**src/rtl/seg_pkg.sv**
```systemverilog
// Shared types and constants for the HEX scroll banner: character codes,
// the blank segment pattern and the controller state encoding.
package seg_pkg;

    typedef logic [4:0] char_t;

    localparam char_t CH_A     = 5'd10;
    localparam char_t CH_B     = 5'd11;
    localparam char_t CH_C     = 5'd12;
    localparam char_t CH_D     = 5'd13;
    localparam char_t CH_E     = 5'd14;
    localparam char_t CH_F     = 5'd15;
    localparam char_t CH_H     = 5'd16;
    localparam char_t CH_L     = 5'd17;
    localparam char_t CH_O     = 5'd18;
    localparam char_t CH_P     = 5'd19;
    localparam char_t CH_R     = 5'd20;
    localparam char_t CH_U     = 5'd21;
    localparam char_t CH_MINUS = 5'd22;
    localparam char_t CH_BLANK = 5'd31;

    localparam logic [6:0] SEG_BLANK = 7'b1111111;

    typedef enum logic [0:0] {
        IDLE = 1'b0,
        RUN  = 1'b1
    } state_t;

endpackage

```
**src/rtl/seg_char_decoder.sv**
```systemverilog
// Character code to active-low seven-segment pattern (bit order gfedcba).
// Reserved codes 23..30 and code 31 decode to blank.
module seg_char_decoder
    import seg_pkg::*;
(
    input  char_t       char_i,
    output logic [6:0]  seg_o
);

    always_comb begin
        seg_o = SEG_BLANK;
        case (char_i)
            5'd0:     seg_o = 7'b1000000;
            5'd1:     seg_o = 7'b1111001;
            5'd2:     seg_o = 7'b0100100;
            5'd3:     seg_o = 7'b0110000;
            5'd4:     seg_o = 7'b0011001;
            5'd5:     seg_o = 7'b0010010;
            5'd6:     seg_o = 7'b0000010;
            5'd7:     seg_o = 7'b1111000;
            5'd8:     seg_o = 7'b0000000;
            5'd9:     seg_o = 7'b0010000;
            CH_A:     seg_o = 7'b0001000;
            CH_B:     seg_o = 7'b0000011;
            CH_C:     seg_o = 7'b1000110;
            CH_D:     seg_o = 7'b0100001;
            CH_E:     seg_o = 7'b0000110;
            CH_F:     seg_o = 7'b0001110;
            CH_H:     seg_o = 7'b0001001;
            CH_L:     seg_o = 7'b1000111;
            CH_O:     seg_o = 7'b0100011;
            CH_P:     seg_o = 7'b0001100;
            CH_R:     seg_o = 7'b0101111;
            CH_U:     seg_o = 7'b1000001;
            CH_MINUS: seg_o = 7'b0111111;
            default:  seg_o = SEG_BLANK;
        endcase
    end

endmodule

```
**src/rtl/hex_scroll_controller.sv**
```systemverilog
// Right-to-left scrolling banner across HEX0..HEX(NUM_DIGITS-1).
// Optional SEG_SCROLL_STOP_EN adds stop_i to abort a run from RUN.
//
// state | meaning
// IDLE  | display blank, buffer writable, waiting for a valid start
// RUN   | stepping s once per prescaler wrap, buffer frozen
module hex_scroll_controller
    import seg_pkg::*;
#(
    parameter int NUM_DIGITS = 6,
    parameter int MSG_LEN    = 16,
    parameter int TICK_DIV   = 12_500_000
)
(
    input  logic                          clk_i,
    input  logic                          rst_i,
    input  logic                          load_en_i,
    input  logic [$clog2(MSG_LEN)-1:0]    load_addr_i,
    input  char_t                         load_char_i,
    input  logic [$clog2(MSG_LEN):0]      len_i,
    input  logic                          loop_i,
    input  logic                          start_i,
    output logic                          busy_o,
    output logic                          done_o,
    output logic [7*NUM_DIGITS-1:0]       hex_o
`ifdef SEG_SCROLL_STOP_EN
    ,
    input  logic                          stop_i
`endif
);

    localparam int AW = $clog2(MSG_LEN);
    localparam int LW = AW + 1;
    localparam int SW = $clog2(MSG_LEN + NUM_DIGITS);
    localparam int PW = (TICK_DIV > 1) ? $clog2(TICK_DIV) : 1;
    localparam logic [PW-1:0] PRESC_MAX = PW'(TICK_DIV - 1);

    state_t                   r_state;
    logic [SW-1:0]            r_step;
    logic [PW-1:0]            r_presc;
    logic [LW-1:0]            r_len;
    logic                     r_loop;
    char_t                    r_buf [MSG_LEN];
    logic                     r_busy;
    logic                     r_done;
    logic [7*NUM_DIGITS-1:0]  r_hex;

    logic                     w_tick;
    logic                     w_last;
    logic                     w_start_ok;
    logic                     w_stop;
    char_t                    w_char [NUM_DIGITS];
    logic [6:0]               w_seg  [NUM_DIGITS];
    logic [7*NUM_DIGITS-1:0]  w_hex_run;

`ifdef SEG_SCROLL_STOP_EN
    assign w_stop = stop_i;
`else
    assign w_stop = 1'b0;
`endif

    assign w_tick     = (r_presc == PRESC_MAX);
    assign w_last     = (int'(r_step) == int'(r_len) + NUM_DIGITS - 1);
    assign w_start_ok = start_i && (len_i != '0) && (len_i <= LW'(MSG_LEN));

    // Digit d shows buffer[s-d] while that index lies inside the message.
    always_comb begin
        for (int d = 0; d < NUM_DIGITS; d++) begin
            w_char[d] = CH_BLANK;
            if ((int'(r_step) >= d) && ((int'(r_step) - d) < int'(r_len)))
                w_char[d] = r_buf[AW'(int'(r_step) - d)];
        end
    end

    for (genvar g = 0; g < NUM_DIGITS; g++) begin : g_dec
        seg_char_decoder u_dec (
            .char_i (w_char[g]),
            .seg_o  (w_seg[g])
        );
        assign w_hex_run[7*g +: 7] = w_seg[g];
    end

    always_ff @(posedge clk_i) begin
        if (rst_i) begin
            r_state <= IDLE;
            r_step  <= '0;
            r_presc <= '0;
            r_len   <= '0;
            r_loop  <= 1'b0;
            r_busy  <= 1'b0;
            r_done  <= 1'b0;
            r_hex   <= {NUM_DIGITS{SEG_BLANK}};
            for (int i = 0; i < MSG_LEN; i++)
                r_buf[i] <= CH_BLANK;
        end else begin
            r_done <= 1'b0;
            r_hex  <= (r_state == RUN) ? w_hex_run : {NUM_DIGITS{SEG_BLANK}};
            case (r_state)
                IDLE: begin
                    if (load_en_i)
                        r_buf[load_addr_i] <= load_char_i;
                    if (w_start_ok) begin
                        r_len   <= len_i;
                        r_loop  <= loop_i;
                        r_step  <= '0;
                        r_presc <= '0;
                        r_busy  <= 1'b1;
                        r_state <= RUN;
                    end
                end
                RUN: begin
                    // Abort wins over a tick landing in the same cycle.
                    if (w_stop) begin
                        r_state <= IDLE;
                        r_busy  <= 1'b0;
                        r_step  <= '0;
                        r_presc <= '0;
                    end else if (w_tick) begin
                        r_presc <= '0;
                        if (w_last) begin
                            r_step <= '0;
                            if (!r_loop) begin
                                r_state <= IDLE;
                                r_busy  <= 1'b0;
                                r_done  <= 1'b1;
                            end
                        end else begin
                            r_step <= r_step + SW'(1);
                        end
                    end else begin
                        r_presc <= r_presc + PW'(1);
                    end
                end
                default: r_state <= IDLE;
            endcase
        end
    end

    assign busy_o = r_busy;
    assign done_o = r_done;
    assign hex_o  = r_hex;

endmodule
```
**config.mk**
```make
export PLATFORM = asap7
export DESIGN_NAME = hex_scroll_controller
export DESIGN_NICKNAME = d
export VERILOG_FILES = /design/src/rtl/seg_pkg.sv /design/src/rtl/seg_char_decoder.sv /design/src/rtl/hex_scroll_controller.sv
export SDC_FILE = /design/constraint.sdc
export NUM_CORES = 1
export LEC_CHECK = 0
export BUFFER_PORTS_ARGS = -buffer_cell BUFx2_ASAP7_75t_R
export CAP_MARGIN = 20
export CORE_MARGIN = 1
export CORE_UTILIZATION = 58
export CORNER = TC
export CTS_BUF_LIST = BUFx8_ASAP7_75t_R
export DETAILED_ROUTE_END_ITERATION = 8
export GPL_TIMING_DRIVEN = 0
export PLACE_DENSITY = 0.81
export SLEW_MARGIN = 25
export SYNTH_ARGS = -nofsm -noshare
export SYNTH_HDL_FRONTEND = slang
export SYNTH_HIERARCHICAL = 1
export SYNTH_MINIMUM_KEEP_SIZE = 0
export SYNTH_SLANG_ARGS = --single-unit
```
**constraint.sdc**
```tcl
# times in ps, capacitances in fF
create_clock -name clk_i -period 490 [get_ports clk_i]
set_clock_uncertainty 15 [all_clocks]
set_input_delay 73.5 -clock clk_i [delete_from_list [all_inputs] [get_ports clk_i]]
set_output_delay 73.5 -clock clk_i [all_outputs]
set_load 0.5 [all_outputs]
```
### Yosys cells after proc, flatten, opt, wreduce, memory -nomap -nowiden

Memory sizes are Yosys's and may differ from the RTL's. A register that Yosys moved wholly into a read port is not among the register bits.
Cells that the tools add are included.

| word-level totals | value |
|---|---|
| register bits | 38 |
| bits in writable memories | 80 |
| memory bits (read-only) | 1344 |
| output and inout bits | 44 |
| logic and storage cells | 93 |
| memories kept | 7 |

| cells by class | value |
|---|---|
| $add $sub $neg | 9 |
| $lt $le $gt $ge | 12 |
| equality and inequality tests | 6 |
| mux-type cells | 35 |
| bitwise logic cells | 3 |
| reduce and logical (&&, ||, !) cells | 14 |

Memories:

| memory | depth | bits a word | read ports | clocked after Yosys merged registers in | wr ports | line | RTL |
|---|---|---|---|---|---|---|---|
| (no name shown) | 32 | 7 | 1 | 1 | 0 | seg_char_decoder.sv:12 | `case (char_i)` |
| (no name shown) | 32 | 7 | 1 | 1 | 0 | seg_char_decoder.sv:12 |  |
| (no name shown) | 32 | 7 | 1 | 1 | 0 | seg_char_decoder.sv:12 |  |
| (no name shown) | 32 | 7 | 1 | 1 | 0 | seg_char_decoder.sv:12 |  |
| (no name shown) | 32 | 7 | 1 | 1 | 0 | seg_char_decoder.sv:12 |  |
| (no name shown) | 32 | 7 | 1 | 1 | 0 | seg_char_decoder.sv:12 |  |
| 1 more memories | - | - | - | - | - | - |  |

Operators by type and width:

| operator | number |
|---|---|
| < comparator 32 x 6 -> 1 bit | 5 |
| 2-to-1 mux 5 bit | 10 |
| 2-to-1 mux 24 bit | 2 |
| case mux 24 bit (2 select lines) | 1 |
| adder 24 x 1 -> 24 bit, second input constant | 1 |
| equality test 24 bit, second input constant | 1 |
| 2-to-1 mux 1 bit | 16 |
| 2-to-1 mux 4 bit | 3 |
| subtractor 5 x 2 -> 6 bit, second input constant | 2 |
| subtractor 5 x 3 -> 6 bit, second input constant | 2 |
| >= comparator 5 x 2 -> 1 bit, second input constant | 2 |
| >= comparator 5 x 3 -> 1 bit, second input constant | 2 |
| case mux 5 bit (2 select lines) | 1 |
| equality test 6 x 7 -> 1 bit | 1 |
| logical AND 1 bit | 7 |
| subtractor 6 x 1 -> 7 bit, second input constant | 1 |
| adder 5 x 3 -> 6 bit, second input constant | 1 |
| subtractor 5 x 1 -> 6 bit, second input constant | 1 |
| adder 5 x 1 -> 5 bit, second input constant | 1 |
| >= comparator 5 x 1 -> 1 bit, second input constant | 1 |
| less-or-equal comparator 5 bit, second input constant | 1 |
| < comparator 5 bit | 1 |
| nonzero test 5 bit | 1 |
| OR reduction 5 bit | 1 |
| other kinds (8) | 14 |

### Depth between registers and ports, before layout

Gate-level depths: netlist of run 1.

| logic depth | value |
|---|---|
| word-level depth | 8 |
| gate-level depth with buffers | 16 |
| depth with buffers taken out | 12 |

### By module

Netlist of run 1, hierarchy kept.

By module, submodules not included:

| module | instances | cells each | area each (sq um) | seq. area each (sq um) |
|---|---|---|---|---|
| hex_scroll_controller | 1 | 1473 | 166.168 | 47.822 |
| seg_char_decoder | 6 | 60 | 6.167 | 0.000 |

### Least setup slack after synthesis of run 1

Ideal clock, no wire load.

| timing | value |
|---|---|
| path type | register to register |
| from | register r_step[1] |
| to | register r_hex[9], in the netlist hex_o[9] |
| setup time | 6.4 ps |
| arrival time | 465.8 ps |
| required time | 468.6 ps |
| path slack | 2.8 ps |
| stages on the path, launching flop included | 14 |
| period minus slack after synthesis | 487.2 ps |
| cells stage by stage | DFFHQNx1 > BUFx2 > BUFx2 > AND3x1 > XNOR2x2 > INVx1 > AOI22x1 > MAJx2 > OR3x1 > BUFx3 > OA21x2 > OA21x2 > AO221x2 > OR3x1 |

RTL lines:

| element | line | RTL |
|---|---|---|
| start: declaration | hex_scroll_controller.sv:39 | `logic [SW-1:0] r_step;` |
| start signal: assignment | hex_scroll_controller.sv:128 | `r_step <= r_step + SW'(1);` |
| end: declaration | hex_scroll_controller.sv:46 | `logic [7*NUM_DIGITS-1:0] r_hex;` |

==> impl_metrics.ini, run 1 <==
[outcome]
status = finished, final reports clean

[die]
die_h_um = 20.7
initial_core_util_pct = 58.4
die_width_um = 20.7
rows = 69
dieArea_um2 = 429
ios = 63
coreArea_um2 = 348

[sta]
min_period_over_period_pct = 99.5
setup_tns_ps = 0
setup_ws_ps = 2.29
slew_headroom_pct = 70.7
drv_slew = 0
hold_violations = 0
period_needed_ps = 488
hold-worst-slack_ps = 21.4
worstMarginPinSlew_ps = 93.8
fmax_mhz = 2050
setup_violations = 0

[placement]
dpl-instance-area_um2 = 212
pre_cts_slack_ps = -58.0
dp_cells = 2031
portBuffers = 60
gp_congestion = 0.696
hpwl_um = 4210

[flow_run]
cap_violations = 0

[power_and_ir_drop]
internal_power_uw = 568
p_clk_share_pct = 38.7
power.switching_uw = 222
seq_power_share_pct = 51.3
p_leak_nw = 258
cellPowerDensity_mw_per_mm2 = 3610
comb_power_share_pct = 10.0
swShare_pct = 28.1
finalPower_uw = 790
peakVddDrop_mv = 2.55

[worst_setup_path]
cp_max_fo = 10
crit_required_ps = 537
cp-start-kind = flip-flop
cp-end-kind = flip-flop
critPathKind = flip-flop to flip-flop
arrival_ps = 535

[synth]
yosysSeqAreaShare_pct = 23.5
syn_nets = 1852
synth.distinct_cells = 42
yosys_register_bits = 164
syn_area_per_cell_um2 = 0.111
yosysWarnings = 38
syn_inst = 1833
synth_flop_cell = DFFHQNx1
synthArstFlopShare_pct = 0
syn-cell-area_um2 = 203

[detailed_routing]
drt_pass1_iterations = 4
routedWlPerCell_um = 2.59
vias_per_cell = 8.60
drc = 0
vias = 17800
drt_iter0_drc = 648
finalWirelength_um = 5370
postRouteAntennaNets = 0

[min_path]
hp-class = primary input to flip-flop

[cells_and_area]
multi_input_comb_area_um2 = 132
instances_no_fill = 2072
utilization_pct = 62.8
fin_area_um2 = 219
nets = 1940
fillerInstances = 1847
area_growth_pct = 7.66
seq_area_um2 = 47.8
layout-drive-gt1-share_pct = 39.8
antenna_cells = 0

[cts]
cts.clk_slew.worst_paths_ps = 22
cts_sinks = 164
clock_latency_ps = 69
htreeDepth = 4
cts_buffers = 17
clockBufferDepth = 2
cts_tree = done
postCtsHoldBufs = 0
cts_root_buf = BUFx8

[global_routing]
grt_max_degree = 17
grt_usage_pct = 14.6
grt_overflow_total = 0
grt_pass1_wl_um = 8000
grt_pass1_vias = 15100
-- timing repair --
item / CTS / global route
setup buffers: 3 / 8
setup endpoints to repair: 42 / 33
pin swaps: 0 / 4
resized for setup: 44 / 29
-- registers in the layout, indices dropped and copies added (netlist names), named ones only --
| name | cells |
|---|---|
| r_step | 5 |
| r_presc | 24 |
| r_buf | 80 |
| hex_o | 42 |
| busy_o | 1 |
| r_state | 1 |
| r_loop | 1 |
| done_o | 1 |
| r_len | 5 |
-- cell usage after synthesis, types with 7 or more instances --
cell / n / share of area (%)
AO221x1: 27 / 1.9
BUFx2: 110 / 3.9
XNOR2x2: 12 / 0.95
MAJx2: 9 / 0.58
OAI21x1: 26 / 1.5
BUFx4f: 12 / 0.69
AND3x1: 44 / 1.9
AOI211x1: 10 / 0.86
OR4x1: 50 / 2.5
OA21x2: 176 / 8.8
XOR2x2: 7 / 0.55
NAND2x1: 192 / 8.3
INVx1: 176 / 3.8
INVx2: 18 / 0.52
NOR2x1: 47 / 2.0
OA211x2: 148 / 8.5
AND2x2: 60 / 2.6
BUFx3: 14 / 0.60
BUFx6f: 18 / 1.3
AO21x1: 144 / 6.2
DFFHQNx1: 164 / 24
OR2x2: 38 / 1.6
OR3x1: 242 / 10
AOI21x1: 16 / 0.92
AND4x1: 18 / 0.90
-- power by group through the flow --
stage	Sequential, mW	Combinational [mW]	Clock [mW]
after floorplan	0.419	0.0629	0
after global placement	0.420	0.0774	0
after detailed placement	0.420	0.0780	0
after CTS	0.406	0.0782	0.308
after global routing	0.405	0.0820	0.320
final	0.405	0.0791	0.305
-- placed cells by master (no fill, tap or decap), types with 23 or more instances in the layout --
cell type	n
INVx2	24
OR3x1	241
AO221x1	27
OA21x2	176
OAI21x1	26
NOR2x1	46
OR4x1	50
AND2x2	58
OR2x2	38
BUFx2	134
BUFx4f	23
AND3x1	44
OA211x2	148
DFFHQNx1	163
BUFx6f	24
INVx1	170
AO21x1	142
NAND2x1	190
BUFx3	42
-- worst max-delay path: stages (launching register included) --
cell	delay, ps
DFFHQNx1	60
BUFx6f	29
BUFx4f	29
BUFx6f	29
BUFx3	30
OA211x2	34
OR3x1	36
AOI21x1	17
AO21x1	25
NAND2x1	20
BUFx4f	30
AO21x1	23
AO221x1	29
OA211x2	38
OR3x1	30
-- layer usage --
layer | track usage [%] | vias up | wire [µm]
M7 | 0 | - | 0
M5 | 4.26 | 4 | 220
M4 | 5.20 | 207 | 837
M1 | - | 6643 | -
M6 | 0 | 0 | 6
M3 | 29.5 | 1721 | 2590
M2 | 32.4 | 9237 | 1720
-- logic make-up after synthesis --
kind of cell               after synthesis  share of synthesized area [%]
and+or+nand+nor                        698                           30.7
AOI/OAI and AO/OA                      588                           32.0
buffers and inverters                  355                           11.7
DFF                                    164                           23.5
xor gates and xnor gates                19                           1.50
adders and majority gates                9                          0.581
-- cell type report --
cell class,instances,area share [%]
Clock inverter,15,0.800
Timing Repair Buffer,71,2.47
Inverter,194,4.05
Sequential cell,164,21.9
Clock buffer,17,1.36
Tap cell,138,1.84
Buffer,159,7.27
Multi-Input combinational cell,1314,60.3
-- worst paths after layout --
path	from	endpoint	slack (ps)	depth (start not counted)
worst min-delay path	loop_i	r_loop	21	2
worst min register to register	r_presc[11]	r_presc[11]	50	1
worst max register to register	r_step[1]	hex_o[22]	2	14
worst max-delay path	r_step[1]	hex_o[22]	2	14
Note: power is estimated with default switching activity, not from simulation.
==> inputs of run 2 (changes only) <==
Settings changed: CORE_ASPECT_RATIO set to 2, CORE_MARGIN 1 to 2.
==> run 2 against run 1 <==
Net effect:
- critical path depth decreased by 2
- global-route usage decreased by 1.7 points
- total power increased by 4.9%
- routed wire length increased by 9.6%
- clock power increased by 12%
- core utilization increased by 1.7 points
- first-iteration DRC count decreased by 15%
- setup slack got worse by 1.9 ps
- combinational power increased by 2%
- largest cell class unchanged
==> impl_metrics.ini, run 2 (synthesis results as in run 1) <==
[cells_and_area]
layout-drive-gt1-share_pct = 39.9
antenna_cells = 0
fin_area_um2 = 223
utilization_pct = 64.5
largest_reg_flops = 80
regMostFlops = r_buf
area_growth_pct = 9.57
final_common_cell = OR3x1
nets = 1941
final_cell_mix = OR3x1, NAND2x1, OA21x2, INVx1, DFFHQNx1
fillerInstances = 1909

[die]
rows = 97
die_width_um = 17.2
ios = 63
dieArea_um2 = 525
coreArea_um2 = 345
initial_core_util_pct = 58.9
die_h_um = 30.5

[worst_setup_path]
reg2reg_to = hex_o[30]
slowest_delay_ps = 61
critPathKind = flip-flop to flip-flop
arrival_ps = 539
r2r_cells = 12
regToRegStartpoint = r_step[1]
rrSetupSlack_ps = 0.3
crit_required_ps = 540
cp_max_fo = 10
slowest_stage = DFFHQNx1
cp-start-kind = flip-flop
crit_chain = BUFx6f, BUFx2, BUFx2, OA211x2, AO21x1, AO221x1, OR2x2, BUFx3, OA21x2, OA21x2, AO221x2, OR3x1
cp-end-kind = flip-flop

[cts]
cts.clk_slew.worst_paths_ps = 22
cts_sinks = 164
clock_latency_ps = 71
cts_root_buf = BUFx8
clockBufferDepth = 2
htreeDepth = 4
cts_buffers = 17
cts_tree = done

[sta]
slew_headroom_pct = 71.2
setup_tns_ps = 0
drv_slew = 0
min_period_over_period_pct = 99.9
hold-worst-slack_ps = 16.9
worstMarginPinSlew_ps = 92.1
period_needed_ps = 490
rsz0062_at_grt = yes
fmax_mhz = 2040
hold_violations = 0
setup_violations = 0

[detailed_routing]
routedWlPerCell_um = 2.77
drt_pass1_iterations = 4
drt_iter0_drc = 550
vias = 17800
finalWirelength_um = 5890
postRouteAntennaNets = 0
vias_per_cell = 8.38
drc = 0
wl_m3_um = 3150
wl_m2_um = 1550
wl_m4_um = 537

[min_path]
holdPathStages = 2
hp-start = loop_i
worstHoldEndpoint = r_loop
hp-class = primary input to flip-flop

[placement]
portBuffers = 60
gp_congestion = 0.813
dpl-instance-area_um2 = 213
hpwl_um = 4760

[global_routing]
grt_max_degree = 20
grt_usage_pct = 12.9
grt_pass1_vias = 16000
grt_pass1_wl_um = 8570
grt_overflow_total = 0

[power_and_ir_drop]
p_leak_nw = 261
cellPowerDensity_mw_per_mm2 = 3720
peakVddDrop_mv = 2.20

[outcome]
status = finished, final reports clean

[flow_run]
cap_violations = 0
run 2: worst max-delay path by stage:
stage,endpoint,start
after floorplan,hex_o[9],r_step[1]
after global placement,hex_o[9],r_step[0]
after detailed placement,hex_o[9],r_step[0]
after CTS,hex_o[23],r_step[1]
after global routing,hex_o[23],r_step[1]
final,hex_o[30],r_step[1]
run 2: critical path: cells and delay by family (launching register included):
kind,cells,cell delay (ps)
AOI/OAI and AO/OA,6,194
buffers and inverters,4,140
and+or+nand+nor,2,65
DFF,1,61
run 2: area by class of cell:
class | count | area [µm²] | share of cell area, %
Multi-Input combinational cell | 1314 | 132 | 59.3
Tap cell | 194 | 5.66 | 2.54
Timing Repair Buffer | 72 | 5.48 | 2.46
Inverter | 194 | 8.88 | 3.99
Clock inverter | 15 | 3.56 | 1.60
Sequential cell | 164 | 47.9 | 21.5
Clock buffer | 17 | 2.97 | 1.34
Buffer | 159 | 16.1 | 7.25
run 2: power breakdown:
group	internal, mW	leakage [nW]	switching [mW]
clock	0.146	6.93	0.197
sequential	0.399	35.2	0.00502
combinational	0.0316	219	0.0489
run 2: routing by layer:
metal / vias to the layer above / GRT usage [%] / share of wire (%)
M6: 25 / 0.116 / 0.19
M5: 27 / 8.18 / 9.7
M4: 348 / 2.64 / 9.1
M2: 9364 / 20.9 / 26
M1: 6645 / - / -
M7: - / 1.26 / 1.2
M3: 1439 / 29.8 / 54
run 2: repair_timing:
item	CTS	global route
gates resized for setup	50	33
endpoints found under the setup margin	42	34
setup buffers	3	9
pin swaps	3	7
hold buffers	0	0
run 2: stage by stage:
stage                     worst slack (ps)  std cells  total power [mW]
after floorplan                       2.81       1833             0.482
after global placement               -56.6       2087             0.499
after detailed placement             -59.9       2087             0.500
after CTS                            0.108       2122             0.827
after global routing                 -4.18       2129             0.844
final                                0.346       2129             0.828
==> inputs of run 3 (changes only) <==
Settings changed: CORE_UTILIZATION 58 to 57, CTS_BUF_LIST BUFx8_ASAP7_75t_R to unset, PLACE_DENSITY 0.81 to 0.8, SLEW_MARGIN 25 to unset.
==> run 3 against run 2 <==
Net effect:
- register-to-register slack hardly changed
- sequential share of layout area is 0.28 points lower
- design area is 1.3% higher
- combinational power is 0.7% higher
- total power is 22% higher
- setup slack better by 1.0 ps
- fmax is 0.21% higher
- flip-flop and latch count stayed put
- count of clock-buffer cells in the layout is 3 higher
==> impl_metrics.ini, run 3 (synthesis results as in run 1) <==
[detailed_routing]
postRouteAntennaNets = 0
drt_iter0_drc = 527
routedWlPerCell_um = 2.79
vias_per_cell = 8.36
finalWirelength_um = 5950
drc = 0
vias = 17900
drt_pass1_iterations = 4

[cts]
clock_latency_ps = 87
cts_sinks = 164
cts_root_buf = BUFx8
htreeDepth = 4
cts_buffers = 17
clockBufferDepth = 2
cts_tree = done
cts.clk_slew.worst_paths_ps = 19

[power_and_ir_drop]
cellPowerDensity_mw_per_mm2 = 4490
p_leak_nw = 266
peakVddDrop_mv = 2.84
finalPower_mw = 1.01

[flow_run]
cap_violations = 0

[die]
initial_core_util_pct = 57.8
ios = 63
rows = 98
die_width_um = 17.3
dieArea_um2 = 533
coreArea_um2 = 351
die_h_um = 30.7

[cells_and_area]
antenna_cells = 0
layout-drive-gt1-share_pct = 40.1
largest_reg_flops = 80
final_common_cell = OR3x1
nets = 1945
area_growth_pct = 11.0
fin_area_um2 = 226
final_cell_mix = OR3x1, NAND2x1, OA21x2, INVx1, DFFHQNx1
regMostFlops = r_buf

[placement]
pre_cts_slack_ps = -59.4
dpl-instance-area_um2 = 213
portBuffers = 60
hpwl_um = 4770
gp_congestion = 0.801

[sta]
slew_headroom_pct = 71.5
setup_tns_ps = 0
worstMarginPinSlew_ps = 91.3
fmax_mhz = 2050
hold_violations = 0
setup_ws_ps = 1.36
period_needed_ps = 489
hold-worst-slack_ps = 6.26
rsz0062_at_grt = no
min_period_over_period_pct = 99.7
setup_violations = 0
drv_slew = 0

[global_routing]
grt_pass1_wl_um = 8650
grt_max_degree = 19
grt_overflow_total = 0
grt_usage_pct = 13.0
grt_pass1_vias = 16000

[worst_setup_path]
cp_max_fo = 10
rrSetupSlack_ps = 1
crit_required_ps = 549
arrival_ps = 548
reg2reg_to = hex_o[29]
r2r_cells = 12
cp-start-kind = flip-flop
regToRegStartpoint = r_step[1]
cp-end-kind = flip-flop
critPathKind = flip-flop to flip-flop

[min_path]
holdPathStages = 2
worstHoldEndpoint = r_len[1]
hp-start = len_i[1]
hp-class = primary input to flip-flop

[outcome]
status = finished, final reports clean
==> run 3: cell types whose count changed in the layout (fill, tap and decap cells not counted), moves of 3 or more <==
cell | previous run | this run
BUFx16f | 0 | 16
BUFx2 | 130 | 134
BUFx24 | 0 | 3
BUFx3 | 47 | 53
BUFx4f | 21 | 14
BUFx8 | 17 | 1
INVx6 | 4 | 0
==> run 3: per-layer routing <==
| layer | GRT usage, % | vias up | wire [µm] |
|---|---|---|---|
| M7 | 0.0420 | - | 2 |
| M1 | - | 6653 | - |
| M3 | 30.0 | 1476 | 3150 |
| M2 | 20.8 | 9324 | 1550 |
| M5 | 9.37 | 2 | 679 |
| M4 | 2.73 | 394 | 566 |
| M6 | 0.0115 | 2 | 0 |
==> run 3: timing repair <==
action                     CTS  global route
setup buffers                7             6
setup endpoints to repair   42            26
hold endpoints to repair     1             0
pin swaps                    4             5
hold buffers                 1             0
resized for setup           59            18
==> run 3: layout make-up <==
cell class	instances	area, µm²
Buffer	161	16.2
Fill cell	1909	126
Sequential cell	164	47.9
Multi-Input combinational cell	1314	132
Clock buffer	20	6.62
Clock inverter	12	2.80
Tap cell	196	5.72
Timing Repair Buffer	74	5.58
Inverter	194	8.88
==> run 3: power by group <==
| part | total [mW] | switching (mW) | internal, mW | leakage (nW) |
|---|---|---|---|---|
| logic | 0.0812 | 0.0493 | 0.0317 | 219 |
| registers | 0.408 | 0.00506 | 0.403 | 35.2 |
| clock network | 0.524 | 0.211 | 0.313 | 12.7 |
| total | 1.01 | 0.265 | 0.748 | 266 |
==> run 3: worst max path at each step <==
| stage | slack, ps | end | start |
|---|---|---|---|
| finish | 1 | hex_o[29] | r_step[1] |
| detailed placement | -59 | hex_o[9] | r_step[0] |
| global route | 0.1 | hex_o[36] | r_step[0] |
| floorplan | 3 | hex_o[9] | r_step[1] |
| CTS | -0.4 | hex_o[22] | r_step[1] |
| global placement | -57 | hex_o[9] | r_step[0] |
==> run 3: worst max-delay path, stage by stage (launching register included) <==
cell	delay (ps)
DFFHQNx1	58
BUFx6f	29
BUFx2	34
BUFx2	45
OA211x2	40
AO21x1	32
AO221x1	39
OR2x2	32
BUFx4f	26
AO21x1	23
AO221x1	29
OA211x2	37
OR3x1	29
==> run 3: metrics by stage <==
| step | std cells | utilization, % |
|---|---|---|
| 2_1_floorplan | 1833 | - |
| 3_3_place_gp | 2089 | 60.7 |
| 3_5_place_dp | 2089 | 60.7 |
| 4_1_cts | 2129 | 63.9 |
| 5_1_grt | 2135 | 64.2 |
| 6_report | 2135 | 64.2 |
